==> src/rtl/scope_pkg.sv <==
// scope_pkg: shared state encoding, state width and default buffer address width
package scope_pkg;
  localparam int STATE_W    = 3;
  localparam int DEF_ADDR_W = 10;
  typedef enum logic [STATE_W-1:0] {
    S_IDLE  = 3'd0,
    S_PRE   = 3'd1,
    S_ARMED = 3'd2,
    S_POST  = 3'd3,
    S_HOLD  = 3'd4
  } state_t;
endpackage

==> src/rtl/scope_trig_det.sv <==
// scope_trig_det: previous-sample tracker and edge/level trigger comparator
module scope_trig_det (
  input  logic       clk,
  input  logic       rst,
  input  logic       clr_i,
  input  logic       upd_i,
  input  logic       en_i,
  input  logic [7:0] smp_i,
  input  logic [7:0] level_i,
  input  logic       fall_i,
  output logic       hit_o
);
  logic [7:0] prev_q;
  logic       pv_q;
  always_ff @(posedge clk or posedge rst) begin
    if (rst) begin
      prev_q <= '0;
      pv_q   <= 1'b0;
    end else if (clr_i) begin
      pv_q   <= 1'b0;
    end else if (upd_i) begin
      prev_q <= smp_i;
      pv_q   <= 1'b1;
    end
  end
  // Equal-to-level on both sides is not a crossing
  assign hit_o = en_i & pv_q & (fall_i ? (prev_q >= level_i && smp_i < level_i)
                                       : (prev_q < level_i && smp_i >= level_i));
endmodule

==> src/rtl/scope_acq_ctrl.sv <==
// scope_acq_ctrl: oscilloscope acquisition controller with pre/post-trigger ring buffer
// Build option SCOPE_AUTO_TRIG_EN adds an ARMED-sample timeout that forces a trigger.
module scope_acq_ctrl
  import scope_pkg::*;
#(
  parameter int ADDR_W       = DEF_ADDR_W,
  parameter int PRETRIG      = 512,
  parameter int AUTO_TIMEOUT = 65535
) (
  input  logic               CLK_50M,
  input  logic               RST,
  input  logic               SMP_VALID,
  input  logic [7:0]         SMP_DATA,
  input  logic [7:0]         TRIG_LEVEL,
  input  logic               TRIG_FALL,
  input  logic               SINGLE,
  input  logic               ARM,
  input  logic               STOP,
  input  logic               FRAME_ACK,
  output logic               WR_EN,
  output logic [ADDR_W-1:0]  WR_ADDR,
  output logic [7:0]         WR_DATA,
  output logic               FRAME_READY,
  output logic [ADDR_W-1:0]  START_ADDR,
  output logic               AUTO_FLAG,
  output logic [STATE_W-1:0] STATE
);
  localparam int DEPTH = 2 ** ADDR_W;
  localparam int POST  = DEPTH - PRETRIG;
  state_t state_q, state_d;
  logic [ADDR_W-1:0] wptr_q, pcnt_q, post_q, trig_addr_q, wr_addr_q, start_q;
  logic [7:0] wr_data_q;
  logic wr_en_q, ready_q, auto_q;
  logic act, hit, force_trig, fire, pre_done, post_done, ack, enter_pre, enter_hold;
  scope_trig_det u_det (
    .clk     (CLK_50M),
    .rst     (RST),
    .clr_i   (enter_pre),
    .upd_i   (act),
    .en_i    (SMP_VALID && state_q == S_ARMED),
    .smp_i   (SMP_DATA),
    .level_i (TRIG_LEVEL),
    .fall_i  (TRIG_FALL),
    .hit_o   (hit)
  );
`ifdef SCOPE_AUTO_TRIG_EN
  logic [31:0] acnt_q;
  logic enter_armed;
  assign enter_armed = state_d == S_ARMED && state_q != S_ARMED;
  always_ff @(posedge CLK_50M or posedge RST) begin
    if (RST) acnt_q <= '0;
    else if (enter_armed) acnt_q <= '0;
    else if (SMP_VALID && state_q == S_ARMED) acnt_q <= acnt_q + 32'd1;
  end
  assign force_trig = acnt_q == 32'(AUTO_TIMEOUT - 1);
`else
  assign force_trig = 1'b0;
`endif
  always_comb begin
    act        = SMP_VALID & ~STOP & (state_q == S_PRE || state_q == S_ARMED || state_q == S_POST);
    fire       = act & (state_q == S_ARMED) & (hit | force_trig);
    pre_done   = act & (state_q == S_PRE) & (pcnt_q == ADDR_W'(PRETRIG - 1));
    post_done  = act & (state_q == S_POST) & (post_q == ADDR_W'(POST - 1));
    ack        = (state_q == S_HOLD) & FRAME_ACK & ready_q;
    enter_pre  = state_d == S_PRE && state_q != S_PRE;
    enter_hold = state_d == S_HOLD && state_q != S_HOLD;
  end
  always_comb begin
    state_d = state_q;
    case (state_q)
      S_IDLE:  state_d = ARM ? S_PRE : S_IDLE;
      S_PRE:   state_d = pre_done ? S_ARMED : S_PRE;
      S_ARMED: state_d = fire ? ((POST == 1) ? S_HOLD : S_POST) : S_ARMED;
      S_POST:  state_d = post_done ? S_HOLD : S_POST;
      S_HOLD:  state_d = ack ? (SINGLE ? S_IDLE : S_PRE) : S_HOLD;
      default: state_d = S_IDLE;
    endcase
    if (STOP) state_d = S_IDLE;
  end
  always_ff @(posedge CLK_50M or posedge RST) begin
    if (RST) begin
      state_q     <= S_IDLE;
      wptr_q      <= '0;
      pcnt_q      <= '0;
      post_q      <= '0;
      trig_addr_q <= '0;
      wr_en_q     <= 1'b0;
      wr_addr_q   <= '0;
      wr_data_q   <= '0;
      ready_q     <= 1'b0;
      start_q     <= '0;
      auto_q      <= 1'b0;
    end else begin
      state_q <= state_d;
      wr_en_q <= act;
      ready_q <= state_d == S_HOLD;
      if (act) begin
        wr_addr_q <= wptr_q;
        wr_data_q <= SMP_DATA;
        wptr_q    <= wptr_q + 1'b1;
      end
      if (enter_pre) pcnt_q <= '0;
      else if (act && state_q == S_PRE) pcnt_q <= pcnt_q + 1'b1;
      if (fire) begin
        post_q      <= ADDR_W'(1);
        trig_addr_q <= wptr_q;
        auto_q      <= force_trig & ~hit;
      end else if (act && state_q == S_POST) begin
        post_q <= post_q + 1'b1;
      end
      // Trigger address may be captured in this very cycle when the frame has one post sample
      if (enter_hold) start_q <= (fire ? wptr_q : trig_addr_q) - ADDR_W'(PRETRIG);
    end
  end
  assign WR_EN       = wr_en_q;
  assign WR_ADDR     = wr_addr_q;
  assign WR_DATA     = wr_data_q;
  assign FRAME_READY = ready_q;
  assign START_ADDR  = start_q;
  assign AUTO_FLAG   = auto_q;
  assign STATE       = state_q;
endmodule

==> config.mk <==
export PLATFORM = asap7
export DESIGN_NAME = scope_acq_ctrl
export DESIGN_NICKNAME = d
export VERILOG_FILES = /design/src/rtl/scope_pkg.sv /design/src/rtl/scope_trig_det.sv /design/src/rtl/scope_acq_ctrl.sv
export SDC_FILE = /design/constraint.sdc
export NUM_CORES = 1
export LEC_CHECK = 0
export BUFFER_PORTS_ARGS = -buffer_cell BUFx2_ASAP7_75t_R
export CORE_MARGIN = 2
export CORE_UTILIZATION = 52
export CORNER = BC
export DETAILED_ROUTE_END_ITERATION = 16
export HOLD_SLACK_MARGIN = 15.0
export PLACE_DENSITY = 0.8
export SLEW_MARGIN = 25
export SYNTH_ARGS = -nofsm -noshare
export SYNTH_HDL_FRONTEND = slang
export SYNTH_SLANG_ARGS = --single-unit
export TNS_END_PERCENT = 10
==> constraint.sdc <==
# times in ps, capacitances in fF
create_clock -name CLK_50M -period 292 [get_ports CLK_50M]
set_clock_uncertainty 20 [all_clocks]
set_input_delay 14.6 -clock CLK_50M [delete_from_list [all_inputs] [get_ports CLK_50M]]
set_output_delay 14.6 -clock CLK_50M [all_outputs]
set_load 0.5 [all_outputs]
# Word-level counts from Yosys, hierarchy flattened
# Index checks and enable logic that the tools add are counted.
# op_classes
n_addsub	4
n_lt_le_gt_ge	4
eq_ne	10
muxes	16
bitwise_logic	14
n_reduce_logical	14
# ops
cell	count
$mux W10	5
$add A10 B1 Y10 const B	3
$eq A10 B9 Y1 const B	2
$ge A8 B8 Y1	2
$lt A8 B8 Y1	2
$pmux W3 S5	1
$and A1 B1 Y1	12
$sub A10 B10 Y10 const B	1
$mux W3	3
$logic_and A1 B1 Y1	7
$eq A3 B1 Y1 const B	2
$eq A3 B2 Y1 const B	2
$eq A3 B3 Y1 const B	2
$mux W1	6
$reduce_bool A2 Y1	3
$logic_not A3 Y1	1
$ne A3 B1 Y1 const B	1
$ne A3 B3 Y1 const B	1
$logic_or A1 B1 Y1	2
$mux W2	1
$not A1 Y1	2
$reduce_and A2 Y1	1
# word_totals
regBits	82
inputBits	24
out_inout_bits	34
elab_cells	74

# Longest topological paths before layout
# Gate-level depths: netlist of run 1.
# logic_depth
word_depth	13
ltp_mapped	9
depth_no_buf	7

# Cells and area by module
# A second synthesis of run 1 with hierarchy kept.
# unflattened
hier_cells	403
hier_area_um2	60.799
# modules_own_cells
module	n_inst	cells_each	area_per_inst_um2	seq_area_each_um2
scope_acq_ctrl	1	325	50.461	27.294
scope_trig_det	1	78	10.337	3.412

# Worst setup path after synthesis of run 1
# Ideal clock, no wire load.
# synth_timing
path_type	register to register
start	reg state_q[1] (netlist: STATE[1])
end	reg pcnt_q[1]
setup_time_ps	14.8
arrival_time_ps	251.6
required_time_ps	257.2
path_slack_ps	5.6
stages_incl_launch_ff	9
n_path_buf	2
synth_period_minus_slack_ps	286.4
cell_sequence	DFFASRHQNx1 OR3x1 OR5x1 BUFx3 OR5x1 AOI221x1 OA21x2 BUFx2 OA211x2
# synth_via
elab_chain_cells	12
word_cells_on_any_way	31
cone_classes	eq/ne (6); mux (7); bitwise (11); reduce/logical (7)
# synth_lines
element	line	rtl
from (decl)	scope_acq_ctrl.sv:30	state_t state_q, state_d;
from (signal assigned)	scope_acq_ctrl.sv:94	state_q <= state_d;
$eq A3 B1 Y1 or $eq A3 B2 Y1 (tied branches)	-	
$logic_or A1 B1 Y1 (2 in a row)	scope_acq_ctrl.sv:60	act = SMP_VALID & ~STOP & (state_q == S_PRE || state_q == S_ARMED || state_q == S_POST);
$and A1 B1 Y1	scope_acq_ctrl.sv:60	
$and A1 B1 Y1, on equally long branches (2 in a row)	scope_acq_ctrl.sv:63, scope_acq_ctrl.sv:61, scope_acq_ctrl.sv:62	
$mux W3, or another cell as far along	scope_acq_ctrl.sv:74	S_POST: state_d = post_done ? S_HOLD : S_POST;
$pmux W3 S5	scope_acq_ctrl.sv:70	case (state_q)
$mux W3	scope_acq_ctrl.sv:78	if (STOP) state_d = S_IDLE;
$eq A3 B1 Y1	scope_acq_ctrl.sv:65	enter_pre = state_d == S_PRE && state_q != S_PRE;
$logic_and A1 B1 Y1	scope_acq_ctrl.sv:65	
$mux W10 or $reduce_bool A2 Y1 (tied branches)	-	
to (signal assigned)	scope_acq_ctrl.sv:103	else if (act && state_q == S_PRE) pcnt_q <= pcnt_q + 1'b1;
to (decl)	scope_acq_ctrl.sv:31	logic [ADDR_W-1:0] wptr_q, pcnt_q, post_q, trig_addr_q, wr_addr_q, start_q;
# Several ways; a longest one is shown, not always the timed one.
# A chain may end at the register's enable or synchronous reset.

# Worst setup path in the final report of run 1
# layout_timing
start	reg state_q[1] (netlist: STATE[1])
end	reg pcnt_q[6]
# layout_via
elab_chain_cells	12
word_cells_on_any_way	31
cone_classes	eq/ne (6); mux (7); bitwise (11); reduce/logical (7)
# layout_lines
element	line	rtl
$eq A3 B1 Y1 or $eq A3 B2 Y1 (tied branches)	scope_acq_ctrl.sv:60, scope_acq_ctrl.sv:70	
$logic_or A1 B1 Y1 (2 in a row)	scope_acq_ctrl.sv:60	
$and A1 B1 Y1	scope_acq_ctrl.sv:60	
$and A1 B1 Y1 (2 in a row)	scope_acq_ctrl.sv:63	post_done = act & (state_q == S_POST) & (post_q == ADDR_W'(POST - 1));
$mux W3	scope_acq_ctrl.sv:74	
$pmux W3 S5 (*)	scope_acq_ctrl.sv:70	
$mux W3 (*)	scope_acq_ctrl.sv:78	
named net state_d[2]	scope_acq_ctrl.sv:30	
$eq A3 B1 Y1 (*)	scope_acq_ctrl.sv:65	
$logic_and A1 B1 Y1 (*)	scope_acq_ctrl.sv:65	
$mux W10 or $reduce_bool A2 Y1 (tied branches)	-	
# Mark *: on every way through the listed nets, which the timed path passes. The rest lies on a longest branch.

==> impl_metrics.py, run 1 <==
metrics = {
    "finish": {
        "area_growth_pct": 26.3,
        "layout.cells.non_filler": 637,
        "diodes_inserted": 0,
        "nNetsFinal": 582,
        "final_core_util": 0.685,
        "drive_above_1_share": 0.432,
        "n_fill_cell": 531,
        "design_area_um2": 70.2,
    },
    "status": {
        "outcome": "finished clean",
    },
    "yosys": {
        "synth-seq-area-share": 0.498,
        "yosys_register_bits": 73,
        "number_of_distinct_library_cells_after_synthesis": 35,
        "synth_warn": 1,
        "avgSynthCellArea_um2": 0.151,
        "synthDominantAreaCellType": "DFFASRHQNx1",
        "synthCells": 369,
        "top_cells_by_area_synth": "DFFASRHQNx1 (50%), OA21x2 (8.8%), NAND2x1 (5.8%), XOR2x2 (5.2%), INVx1 (4.6%)",
        "synth_largest_type_area_fraction": 0.498,
        "synth_area_um2": 55.6,
        "yosys_most_used_dff": "DFFASRHQNx1",
        "synthArstFlopShare": 1.00,
    },
    "die": {
        "pin_count": 58,
        "std_cell_rows": 37,
        "die-area_um2": 206,
        "floorplan.core_area_um2": 102,
        "die_height_um": 14.3,
        "initial_core_util": 0.543,
        "die_w_um": 14.3,
    },
    "placed_design": {
        "port_buffers": 56,
        "hpwlAfterDp_um": 749,
        "dpl_cell_area_um2": 64.3,
        "globalplace.congestion": 0.578,
        "placedCellCount": 561,
    },
    "critical_path": {
        "worst-endpoint-required_ps": 306,
        "critPathMaxFanout": 11,
        "critPathKind": "reg -> reg",
        "worst_setup_path_start_kind": "flip-flop",
        "critical_path_arrival_ps": 298,
        "timing.critical_path.to_type": "flip-flop",
        "crit_path_start": "STATE[1]$_DFF_PP0_",
        "regToRegStartpoint": "STATE[1]$_DFF_PP0_",
    },
    "clocking": {
        "post_cts.resized_instances": 0,
        "reg_clk_slew_reported_paths_ps": 29,
        "numCtsBuffers": 9,
        "cts-root-to-sink-buffers": 2,
        "clkSinkCount": 73,
        "insertion_delay_ps": 48,
        "clock_tree.root_cell": "BUFx2",
        "htree_levels": 3,
        "cts_setup_buffers": 0,
        "clock_tree_from_tritoncts": "built",
    },
    "route": {
        "number_of_nets_with_antenna_violations_after_routing": 0,
        "finalWirelength_mm": 1.09,
        "routed_wire_length_per_instance_um": 1.72,
        "drt-pass1-iter-count": 4,
        "detail_route.vias_per_cell": 6.21,
        "detailroute.via_count": 3956,
        "drt_iter0_markers": 101,
        "drc": 0,
    },
    "power": {
        "powerDensity_nw_per_um2": 14600,
        "power.static_leakage_nw": 36.8,
        "vdd.ir_drop.worst_v": 0.00403,
    },
    "global_routing": {
        "grt_pass1_wl_mm": 1.79,
        "vias_in_the_first_global_route": 3670,
        "grt-ovfl-total": 0,
        "grt_start_max_net_pins": 39,
        "track_usage": 0.0654,
    },
    "timing": {
        "setup-violations-final": 0,
        "hold_violations": 0,
        "timing_max_transition_violations_final": 0,
        "setup-tns-final_ps": 0,
        "finalCritPeriodShare": 0.971,
        "timing.fmax_mhz": 3530,
        "timing_worst_slew_pin_value_ps": 112,
        "grt_setup_unrepaired": "false",
        "final.min_clock_period_ps": 284,
        "slew_headroom": 0.649,
    },
    "worst_hold_path": {
        "classification_of_the_worst_slack_hold_path": "in -> reg",
        "hp-start": "SMP_DATA[5]",
    },
    "run": {
        "max_cap_viol_count": 0,
    },
}
[final cells by class]
type / instances / area [µm²] / area share
sequential: 73 / 27.7 / 0.394
multi-input combinational: 213 / 23.5 / 0.335
timing repair buffer: 126 / 9.39 / 0.134
tie: 74 / 3.24 / 0.0461
inverter: 61 / 2.71 / 0.0386
tap: 74 / 2.16 / 0.0307
clock buffer: 11 / 1.12 / 0.0160
clock inverter: 5 / 0.423 / 0.00602
[report_power, final]
part / internal (W) / leakage (nW) / switching (W)
sequential: 0.000418 / 8.75 / 0.0000804
clock: 0.0000991 / 1.16 / 0.000141
combinational: 0.000171 / 26.9 / 0.000119
total: 0.000688 / 36.8 / 0.000340
[synthesized netlist by cell type, drive strengths merged (3+ instances only)]
master / count
AOI21: 12
OAI21: 12
OR3: 13
XNOR2: 4
OA21: 48
OA211: 6
NOR2: 4
AND2: 9
NAND2: 37
DFFASRHQN: 73
OR2: 4
AO21: 5
INV: 61
AND3: 10
OR4: 9
BUF: 20
OA22: 3
OR5: 4
XOR2: 18
[per-layer routing]
layer / global-route usage / share of wire / up-vias / routed length, µm
M1: - / - / 1518 / -
M6: 0 / 0 / 0 / 0
M5: 0.0258 / 0.037 / 0 / 40
M4: 0.0302 / 0.12 / 41 / 129
M2: 0.141 / 0.36 / 2167 / 395
M7: 0 / 0 / - / 0
M3: 0.125 / 0.48 / 230 / 528
[flip-flops by register name, indices dropped and copies added, names as in the netlist, 2 cells and up]
signal       count
wptr_q          10
STATE            2
trig_addr_q     10
post_q          10
START_ADDR      10
WR_ADDR         10
WR_DATA          7
pcnt_q          10
[critical path, stage by stage, from the launching register on]
cell	delay [ps]
DFFASRHQNx1	56
OR3x1	33
OR5x1	37
OR5x1	44
AOI21x1	13
OR4x1	35
OA211x2	29
[cell usage in the layout, fill, tap and decap left out, types with 6 or more instances in the layout]
cell type,Yosys,final
OA211x2,6,6
AOI21x1,12,12
OAI21x1,12,12
NAND2x1,37,37
OR4x1,9,9
OA21x2,48,48
AND2x2,9,9
AND3x1,10,10
XOR2x2,18,18
TIEHIx1,1,73
OR3x1,13,13
BUFx3,2,9
BUFx2,16,125
INVx1,59,58
DFFASRHQNx1,73,73
[what timing repair did]
| item | CTS | global route |
|---|---|---|
| hold buffers | 60 | 0 |
| endpoints found under the setup margin | 0 | 0 |
| hold endpoints to repair | 81 | 0 |
[final timing paths]
check,endpoint,slack [ps],cells after the start
hold / removal,WR_DATA[5]$_DFFE_PP0P_,20,8
setup / recovery,pcnt_q[6]$_DFFE_PP0P_,8,6
setup reg to reg,pcnt_q[6]$_DFFE_PP0P_,8,6
hold reg to reg,trig_addr_q[6]$_DFF_PP0_,25,1
min in group asynchronous,wptr_q[1]$_DFFE_PP0P_,24,8
max in group asynchronous,START_ADDR[3]$_DFFE_PP0P_,180,8
[cells by family after synthesis]
kind of cell / share of synthesized area
XOR/XNOR: 0.0634
other: 0.00157
buffers and inverters: 0.0779
AO/OA/AOI/OAI: 0.214
flip-flops: 0.498
AND/OR/NAND/NOR: 0.146
[stage by stage]
step	hold slack [ps]	total power [W]	setup WS [ps]
2_1_floorplan	1.95	0.000707	5.62
3_3_place_gp	11.1	0.000773	22.3
3_5_place_dp	12.2	0.000776	17.0
4_1_cts	16.5	0.00103	13.9
5_1_grt	16.6	0.00107	4.25
6_report	19.7	0.00103	8.41
Note: power is estimated with default switching activity, not from simulation.
==> run 2: changes to the inputs <==
--- a/config.mk
+++ b/config.mk
@@ -5,13 +5,13 @@
 export SDC_FILE = /design/constraint.sdc
 export NUM_CORES = 1
 export LEC_CHECK = 0
-export BUFFER_PORTS_ARGS = -buffer_cell BUFx2_ASAP7_75t_R
 export CORE_MARGIN = 2
-export CORE_UTILIZATION = 52
+export CORE_UTILIZATION = 50
 export CORNER = BC
 export DETAILED_ROUTE_END_ITERATION = 16
+export DONT_BUFFER_PORTS = 1
 export HOLD_SLACK_MARGIN = 15.0
-export PLACE_DENSITY = 0.8
+export PLACE_DENSITY = 0.73
 export SLEW_MARGIN = 25
 export SYNTH_ARGS = -nofsm -noshare
 export SYNTH_HDL_FRONTEND = slang
==> run 2 against run 1 <==
Setup slack better by 2.9 ps. Die area is 2.9% higher. First-iteration DRC count is 12% higher. Non-clock buffer count is 42 lower. Hold slack worse by 2.2 ps. Critical path depth is 1 higher. Via count is 6.0% lower. Wire length is 3.5% lower. Clock power is 13% lower. Sequential power hardly changed. Global-route usage is 0.39 points lower. Combinational power is 15% lower.
==> impl_metrics.py, run 2 (synthesis results as in run 1) <==
metrics = {
    "critical_path": {
        "critPathKind": "reg -> reg",
        "worst_setup_path_start_kind": "flip-flop",
        "regToRegStartpoint": "STATE[1]$_DFF_PP0_",
        "crit_family": "simple AND/OR/NAND/NOR gates",
        "critPathMaxFanout": 11,
        "dominant_cell_type_by_count_on_the_critical_path": "OR4x1",
        "worst-endpoint-required_ps": 306,
        "worstPathCellList": "INVx1, OR5x1, OR3x1, OR4x1, AOI21x1, OR4x1, OA211x2",
        "critical_path_arrival_ps": 294,
        "timing.critical_path.slowest_cell_delay_ps": 56,
        "timing.critical_path.to_type": "flip-flop",
        "crit_slowest_cell": "DFFASRHQNx1",
        "buffers_plus_inverters_on_the_worst_setup_path": 1,
        "crit_path_start": "STATE[1]$_DFF_PP0_",
    },
    "route": {
        "routed_wire_length_per_instance_um": 1.77,
        "drt-pass1-iter-count": 3,
        "number_of_nets_with_antenna_violations_after_routing": 0,
        "finalWirelength_mm": 1.06,
        "detail_route.vias_per_cell": 6.25,
        "drt_iter0_markers": 113,
        "detailroute.via_count": 3719,
        "drc": 0,
    },
    "clocking": {
        "reg_clk_slew_reported_paths_ps": 28,
        "cts_setup_buffers": 0,
        "numCtsBuffers": 9,
        "insertion_delay_ps": 47,
        "cts-root-to-sink-buffers": 2,
        "clock_tree_from_tritoncts": "built",
        "clkSinkCount": 73,
        "htree_levels": 3,
        "clock_tree.root_cell": "BUFx2",
    },
    "die": {
        "pin_count": 58,
        "std_cell_rows": 38,
        "initial_core_util": 0.518,
        "die_height_um": 14.5,
        "die-area_um2": 212,
        "die_w_um": 14.5,
        "floorplan.core_area_um2": 107,
    },
    "finish": {
        "nNetsFinal": 540,
        "drive_above_1_share": 0.383,
        "layout.cells.most_common_list": "BUFx2 (84), DFFASRHQNx1 (73), TIEHIx1 (73), INVx1 (58), OA21x2 (48)",
        "diodes_inserted": 0,
        "design_area_um2": 66.9,
        "n_fill_cell": 553,
        "multiInputGateArea_um2": 23.5,
        "final_common_cell": "BUFx2",
        "area_growth_pct": 20.3,
        "regArea_um2": 27.7,
    },
    "global_routing": {
        "grt_start_max_net_pins": 40,
        "vias_in_the_first_global_route": 3602,
        "track_usage": 0.0615,
        "grt-ovfl-total": 0,
        "grt_pass1_wl_mm": 1.74,
    },
    "power": {
        "vdd.ir_drop.worst_v": 0.00427,
        "design_power_total_w": 0.000955,
        "powerDensity_nw_per_um2": 14300,
        "power.static_leakage_nw": 34.4,
    },
    "timing": {
        "slew_headroom": 0.597,
        "setup-tns-final_ps": 0,
        "final.min_clock_period_ps": 281,
        "timing.fmax_mhz": 3560,
        "setup-violations-final": 0,
        "timing_max_transition_violations_final": 0,
        "timing_worst_slew_pin_value_ps": 129,
        "hold_violations": 0,
        "finalCritPeriodShare": 0.961,
        "grt_setup_unrepaired": "false",
    },
    "status": {
        "outcome": "finished clean",
    },
    "worst_hold_path": {
        "classification_of_the_worst_slack_hold_path": "in -> reg",
        "hp-start": "SMP_DATA[3]",
    },
    "placed_design": {
        "dpl_cell_area_um2": 60.2,
        "globalplace.congestion": 0.535,
        "hpwlAfterDp_um": 739,
        "port_buffers": 0,
    },
    "run": {
        "max_cap_viol_count": 0,
    },
}
-- run 2: cell types whose count changed in the layout (fill, tap and decap cells not counted) --
cell,delta
INVx4,+1
BUFx2,-41
BUFx3,-1
INVx5,-1
INVx3,-1
BUFx12,-1
-- run 2: area by class of cell --
type | instances | area share
tie | 74 | 0.0484
clock inverter | 4 | 0.00501
inverter | 61 | 0.0405
multi-input combinational | 213 | 0.352
clock buffer | 10 | 0.0133
sequential | 73 | 0.414
timing repair buffer | 84 | 0.0944
tap | 76 | 0.0331
-- run 2: where the power goes --
part | switching, W | internal, W
clock network | 0.000135 | 0.0000732
logic | 0.000105 | 0.000143
registers | 0.0000812 | 0.000418
total | 0.000321 | 0.000634
-- run 2: worst paths after layout --
kind                                        endpoint  slack [ps]  cells after the start
min reg2reg                START_ADDR[9]$_DFFE_PP0P_          24                      1
min in group asynchronous      pcnt_q[3]$_DFFE_PP0P_          23                      8
max                            pcnt_q[3]$_DFFE_PP0P_          11                      7
max in group asynchronous     WR_ADDR[0]$_DFFE_PP0P_         175                      8
min                           WR_DATA[3]$_DFFE_PP0P_          18                      8
max reg2reg                    pcnt_q[3]$_DFFE_PP0P_          11                      7
-- run 2: timing repair --
item                                   in CTS  in global routing
resized for setup                           0                  0
hold buffers                               75                  0
endpoints found under the hold margin     121                  0
-- run 2: routing by layer --
metal  routed length (µm)  vias to the layer above  global-route usage
M4                    105                       36              0.0236
M7                      0                        -                   0
M3                    505                      173               0.117
M1                      -                     1432                   -
M2                    397                     2078               0.137
M5                     47                        0              0.0232
M6                      0                        0                   0
-- run 2: stage by stage --
stage | utilization | setup WS, ps | std cells | hold WS, ps
2_1_floorplan | - | 5.62 | 441 | 1.95
3_3_place_gp | 0.560 | 20.9 | 506 | -8.24
3_5_place_dp | 0.560 | 16.9 | 506 | -8.13
5_1_grt | 0.622 | 3.12 | 595 | 16.8
4_1_cts | 0.622 | 13.2 | 595 | 15.2
6_report | 0.622 | 11.3 | 595 | 17.5
-- run 2: worst register-to-register path: cells and delay by family (launching register included) --
kind                   cells  stage delay, ps
buffers and inverters      1              18
AO/OA/AOI/OAI              2              43
flip-flops                 1              56
AND/OR/NAND/NOR            4             131
==> run 3: changes to the inputs <==
--- a/config.mk
+++ b/config.mk
@@ -15,5 +15,7 @@
 export SLEW_MARGIN = 25
 export SYNTH_ARGS = -nofsm -noshare
 export SYNTH_HDL_FRONTEND = slang
+export SYNTH_HIERARCHICAL = 1
+export SYNTH_MINIMUM_KEEP_SIZE = 0
 export SYNTH_SLANG_ARGS = --single-unit
 export TNS_END_PERCENT = 10
==> run 3 against run 2 <==
Via count up 18%. Flip-flop and latch count grew 8. Non-clock buffer count increased by 38. Sequential power increased by 11%. Die area up 6.7%. First-iteration DRC count fell by 16%. The run now ends with setup timing unresolved. Critical path depth is 7 higher. Cell area grew 14%. Count of clock-buffer cells in the layout rose by 2. Cell count increased by 14%. Fmax fell by 14%. Clock power increased by 24%.
==> impl_metrics.py, run 3 <==
metrics = {
    "status": {
        "outcome": "finished, violations left",
        "violated_checks": "setup timing",
    },
    "route": {
        "finalWirelength_mm": 1.28,
        "detailroute.via_count": 4377,
        "number_of_nets_with_antenna_violations_after_routing": 0,
        "detail_route.vias_per_cell": 6.46,
        "drc": 0,
        "routed_wire_length_per_instance_um": 1.88,
        "drt-pass1-iter-count": 4,
        "drt_iter0_markers": 95,
    },
    "critical_path": {
        "crit_slowest_cell": "DFFASRHQNx1",
        "critical_path_arrival_ps": 341,
        "critPathMaxFanout": 8,
        "crit_family": "simple AND/OR/NAND/NOR gates",
        "worst-endpoint-required_ps": 307,
        "timing.critical_path.slowest_cell_delay_ps": 47,
        "worst_setup_path_start_kind": "flip-flop",
        "timing.critical_path.to_type": "flip-flop",
        "worstPathCellList": "XNOR2x2, OR5x1, AO21x1, AND3x1, AND3x1, OA211x2, INVx1, OR5x1, AND3x1, NOR2x1, INVx2, NAND2x2, NAND2x1, OA21x2",
        "dominant_cell_type_by_count_on_the_critical_path": "AND3x1",
        "critPathKind": "reg -> reg",
        "buffers_plus_inverters_on_the_worst_setup_path": 2,
    },
    "timing": {
        "timing.fmax_mhz": 3080,
        "hold_violations": 0,
        "timing_worst_slew_pin_value_ps": 158,
        "slew_headroom": 0.508,
        "setup-tns-final_ps": -459,
        "final.setup.worst_slack_ps": -33.2,
        "finalCritPeriodShare": 1.11,
        "hold_slack_ps": 17.4,
        "grt_setup_unrepaired": "true",
        "setup-violations-final": 30,
        "final.min_clock_period_ps": 325,
        "timing_max_transition_violations_final": 0,
    },
    "worst_hold_path": {
        "classification_of_the_worst_slack_hold_path": "reg -> reg",
    },
    "power": {
        "switching_share": 0.299,
        "design_power_total_w": 0.00113,
        "power.static_leakage_nw": 42.2,
        "power.share.sequential": 0.490,
        "vdd.ir_drop.worst_v": 0.00563,
        "powerDensity_nw_per_um2": 14800,
        "p_clk_frac": 0.228,
        "p_sw_w": 0.000337,
        "pwr-share-comb": 0.282,
        "power_report.internal_total_w": 0.000791,
    },
    "finish": {
        "design_area_um2": 76.1,
        "layout.cells.non_filler": 678,
        "area_growth_pct": 25.1,
        "diodes_inserted": 0,
        "drive_above_1_share": 0.443,
        "n_fill_cell": 579,
        "final_common_cell": "BUFx2",
        "nNetsFinal": 619,
        "layout.cells.most_common_list": "BUFx2 (101), DFFASRHQNx1 (81), TIEHIx1 (81), INVx1 (51), OA21x2 (42)",
    },
    "yosys": {
        "synthCells": 403,
        "synth_most_common_cell": "DFFASRHQNx1",
        "yosys_register_bits": 81,
        "synth-seq-area-share": 0.505,
        "synthDominantAreaCellType": "DFFASRHQNx1",
        "synth_largest_type_area_fraction": 0.505,
        "synth_warn": 33,
        "top_cells_by_area_synth": "DFFASRHQNx1 (51%), OA21x2 (7.1%), NAND2x1 (5.2%), INVx1 (3.8%), XOR2x2 (3.7%)",
        "synthArstFlopShare": 1.00,
        "avgSynthCellArea_um2": 0.151,
        "number_of_distinct_library_cells_after_synthesis": 35,
        "synth_commonest_cells": "DFFASRHQNx1 (81), INVx1 (53), OA21x2 (42)",
        "yosys_most_used_dff": "DFFASRHQNx1",
        "synth_area_um2": 60.8,
    },
    "global_routing": {
        "grt_pass1_wl_mm": 2.05,
        "vias_in_the_first_global_route": 4193,
        "grt-ovfl-total": 0,
        "track_usage": 0.0694,
        "grt_start_max_net_pins": 47,
    },
    "placed_design": {
        "dpl_cell_area_um2": 67.0,
        "port_buffers": 0,
        "placedCellCount": 562,
        "hpwlAfterDp_um": 818,
        "globalplace.congestion": 0.563,
    },
    "clocking": {
        "htree_levels": 3,
        "numCtsBuffers": 9,
        "clock_tree.root_cell": "BUFx4",
        "reg_clk_slew_reported_paths_ps": 17,
        "clock_tree_from_tritoncts": "built",
        "clkSinkCount": 81,
        "insertion_delay_ps": 47,
        "cts-root-to-sink-buffers": 2,
    },
    "die": {
        "die_w_um": 15.0,
        "die-area_um2": 226,
        "std_cell_rows": 40,
        "floorplan.core_area_um2": 118,
        "pin_count": 58,
        "die_height_um": 15.0,
        "initial_core_util": 0.514,
    },
    "run": {
        "max_cap_viol_count": 0,
    },
}
[run 3: layout make-up]
type | count | area, µm² | share of cell area
Clock buffer | 12 | 1.40 | 0.0184
Clock inverter | 2 | 0.160 | 0.00211
Inverter | 55 | 2.46 | 0.0324
Multi-Input combinational cell | 244 | 26.1 | 0.343
Sequential cell | 81 | 30.7 | 0.404
Tap cell | 80 | 2.33 | 0.0307
Tie cell | 82 | 3.59 | 0.0472
Timing Repair Buffer | 122 | 9.33 | 0.123
[run 3: cells by family after synthesis]
kind of cell	count (synthesis)	share of synthesized area
AOI/OAI and AO/OA	82	0.149
xor gates and xnor gates	28	0.0743
adders and majority gates	2	0.00432
buffers and inverters	76	0.0671
DFF	81	0.505
other	3	0.00216
and+or+nand+nor	131	0.198
[run 3: final timing paths]
kind | cells after the start | from | slack, ps | to
worst max-delay path | 14 | u_det/prev_q[4]$_DFFE_PP0P_ | -33 | u_det/prev_q[1]$_DFFE_PP0P_
worst min-delay path | 1 | trig_addr_q[2]$_DFF_PP0_ | 17 | trig_addr_q[2]$_DFF_PP0_
worst max register to register | 14 | u_det/prev_q[4]$_DFFE_PP0P_ | -33 | u_det/prev_q[1]$_DFFE_PP0P_
worst min register to register | 1 | trig_addr_q[2]$_DFF_PP0_ | 17 | trig_addr_q[2]$_DFF_PP0_
max in group asynchronous | 6 | RST | 168 | post_q[4]$_DFFE_PP0P_
min in group asynchronous | 5 | RST | 18 | WR_DATA[2]$_DFFE_PP0P_
[run 3: power by group through the flow]
stage                     sequential, W  clock, W  combinational [W]
after detailed placement       0.000564         0           0.000274
after global placement         0.000562         0           0.000270
after floorplan                0.000550         0           0.000246
after global routing           0.000560  0.000273           0.000333
final                          0.000553  0.000257           0.000318
after CTS                      0.000554  0.000260           0.000316
[run 3: repair_timing]
item                                    CTS  global route
hold buffers                            100             0
setup buffers                             1             0
endpoints found under the setup margin   23            36
resized for setup                         1             0
gates cloned                              1             0
hold endpoints to repair                145             0
[run 3: routing by layer]
metal,global-route usage,wire length [µm],vias up
M7,0,0,-
M5,0.0268,57,0
M3,0.141,629,282
M6,0,0,0
M1,-,-,1618
M4,0.0296,144,58
M2,0.143,444,2419
[run 3: stage by stage]
| step | setup WS (ps) | util |
|---|---|---|
| 6_report | -33.2 | 0.642 |
| 5_1_grt | -41.1 | 0.642 |
| 4_1_cts | -27.2 | 0.642 |
| 3_5_place_dp | -30.1 | 0.566 |
| 3_3_place_gp | -25.3 | 0.566 |
| 2_1_floorplan | -51.9 | - |
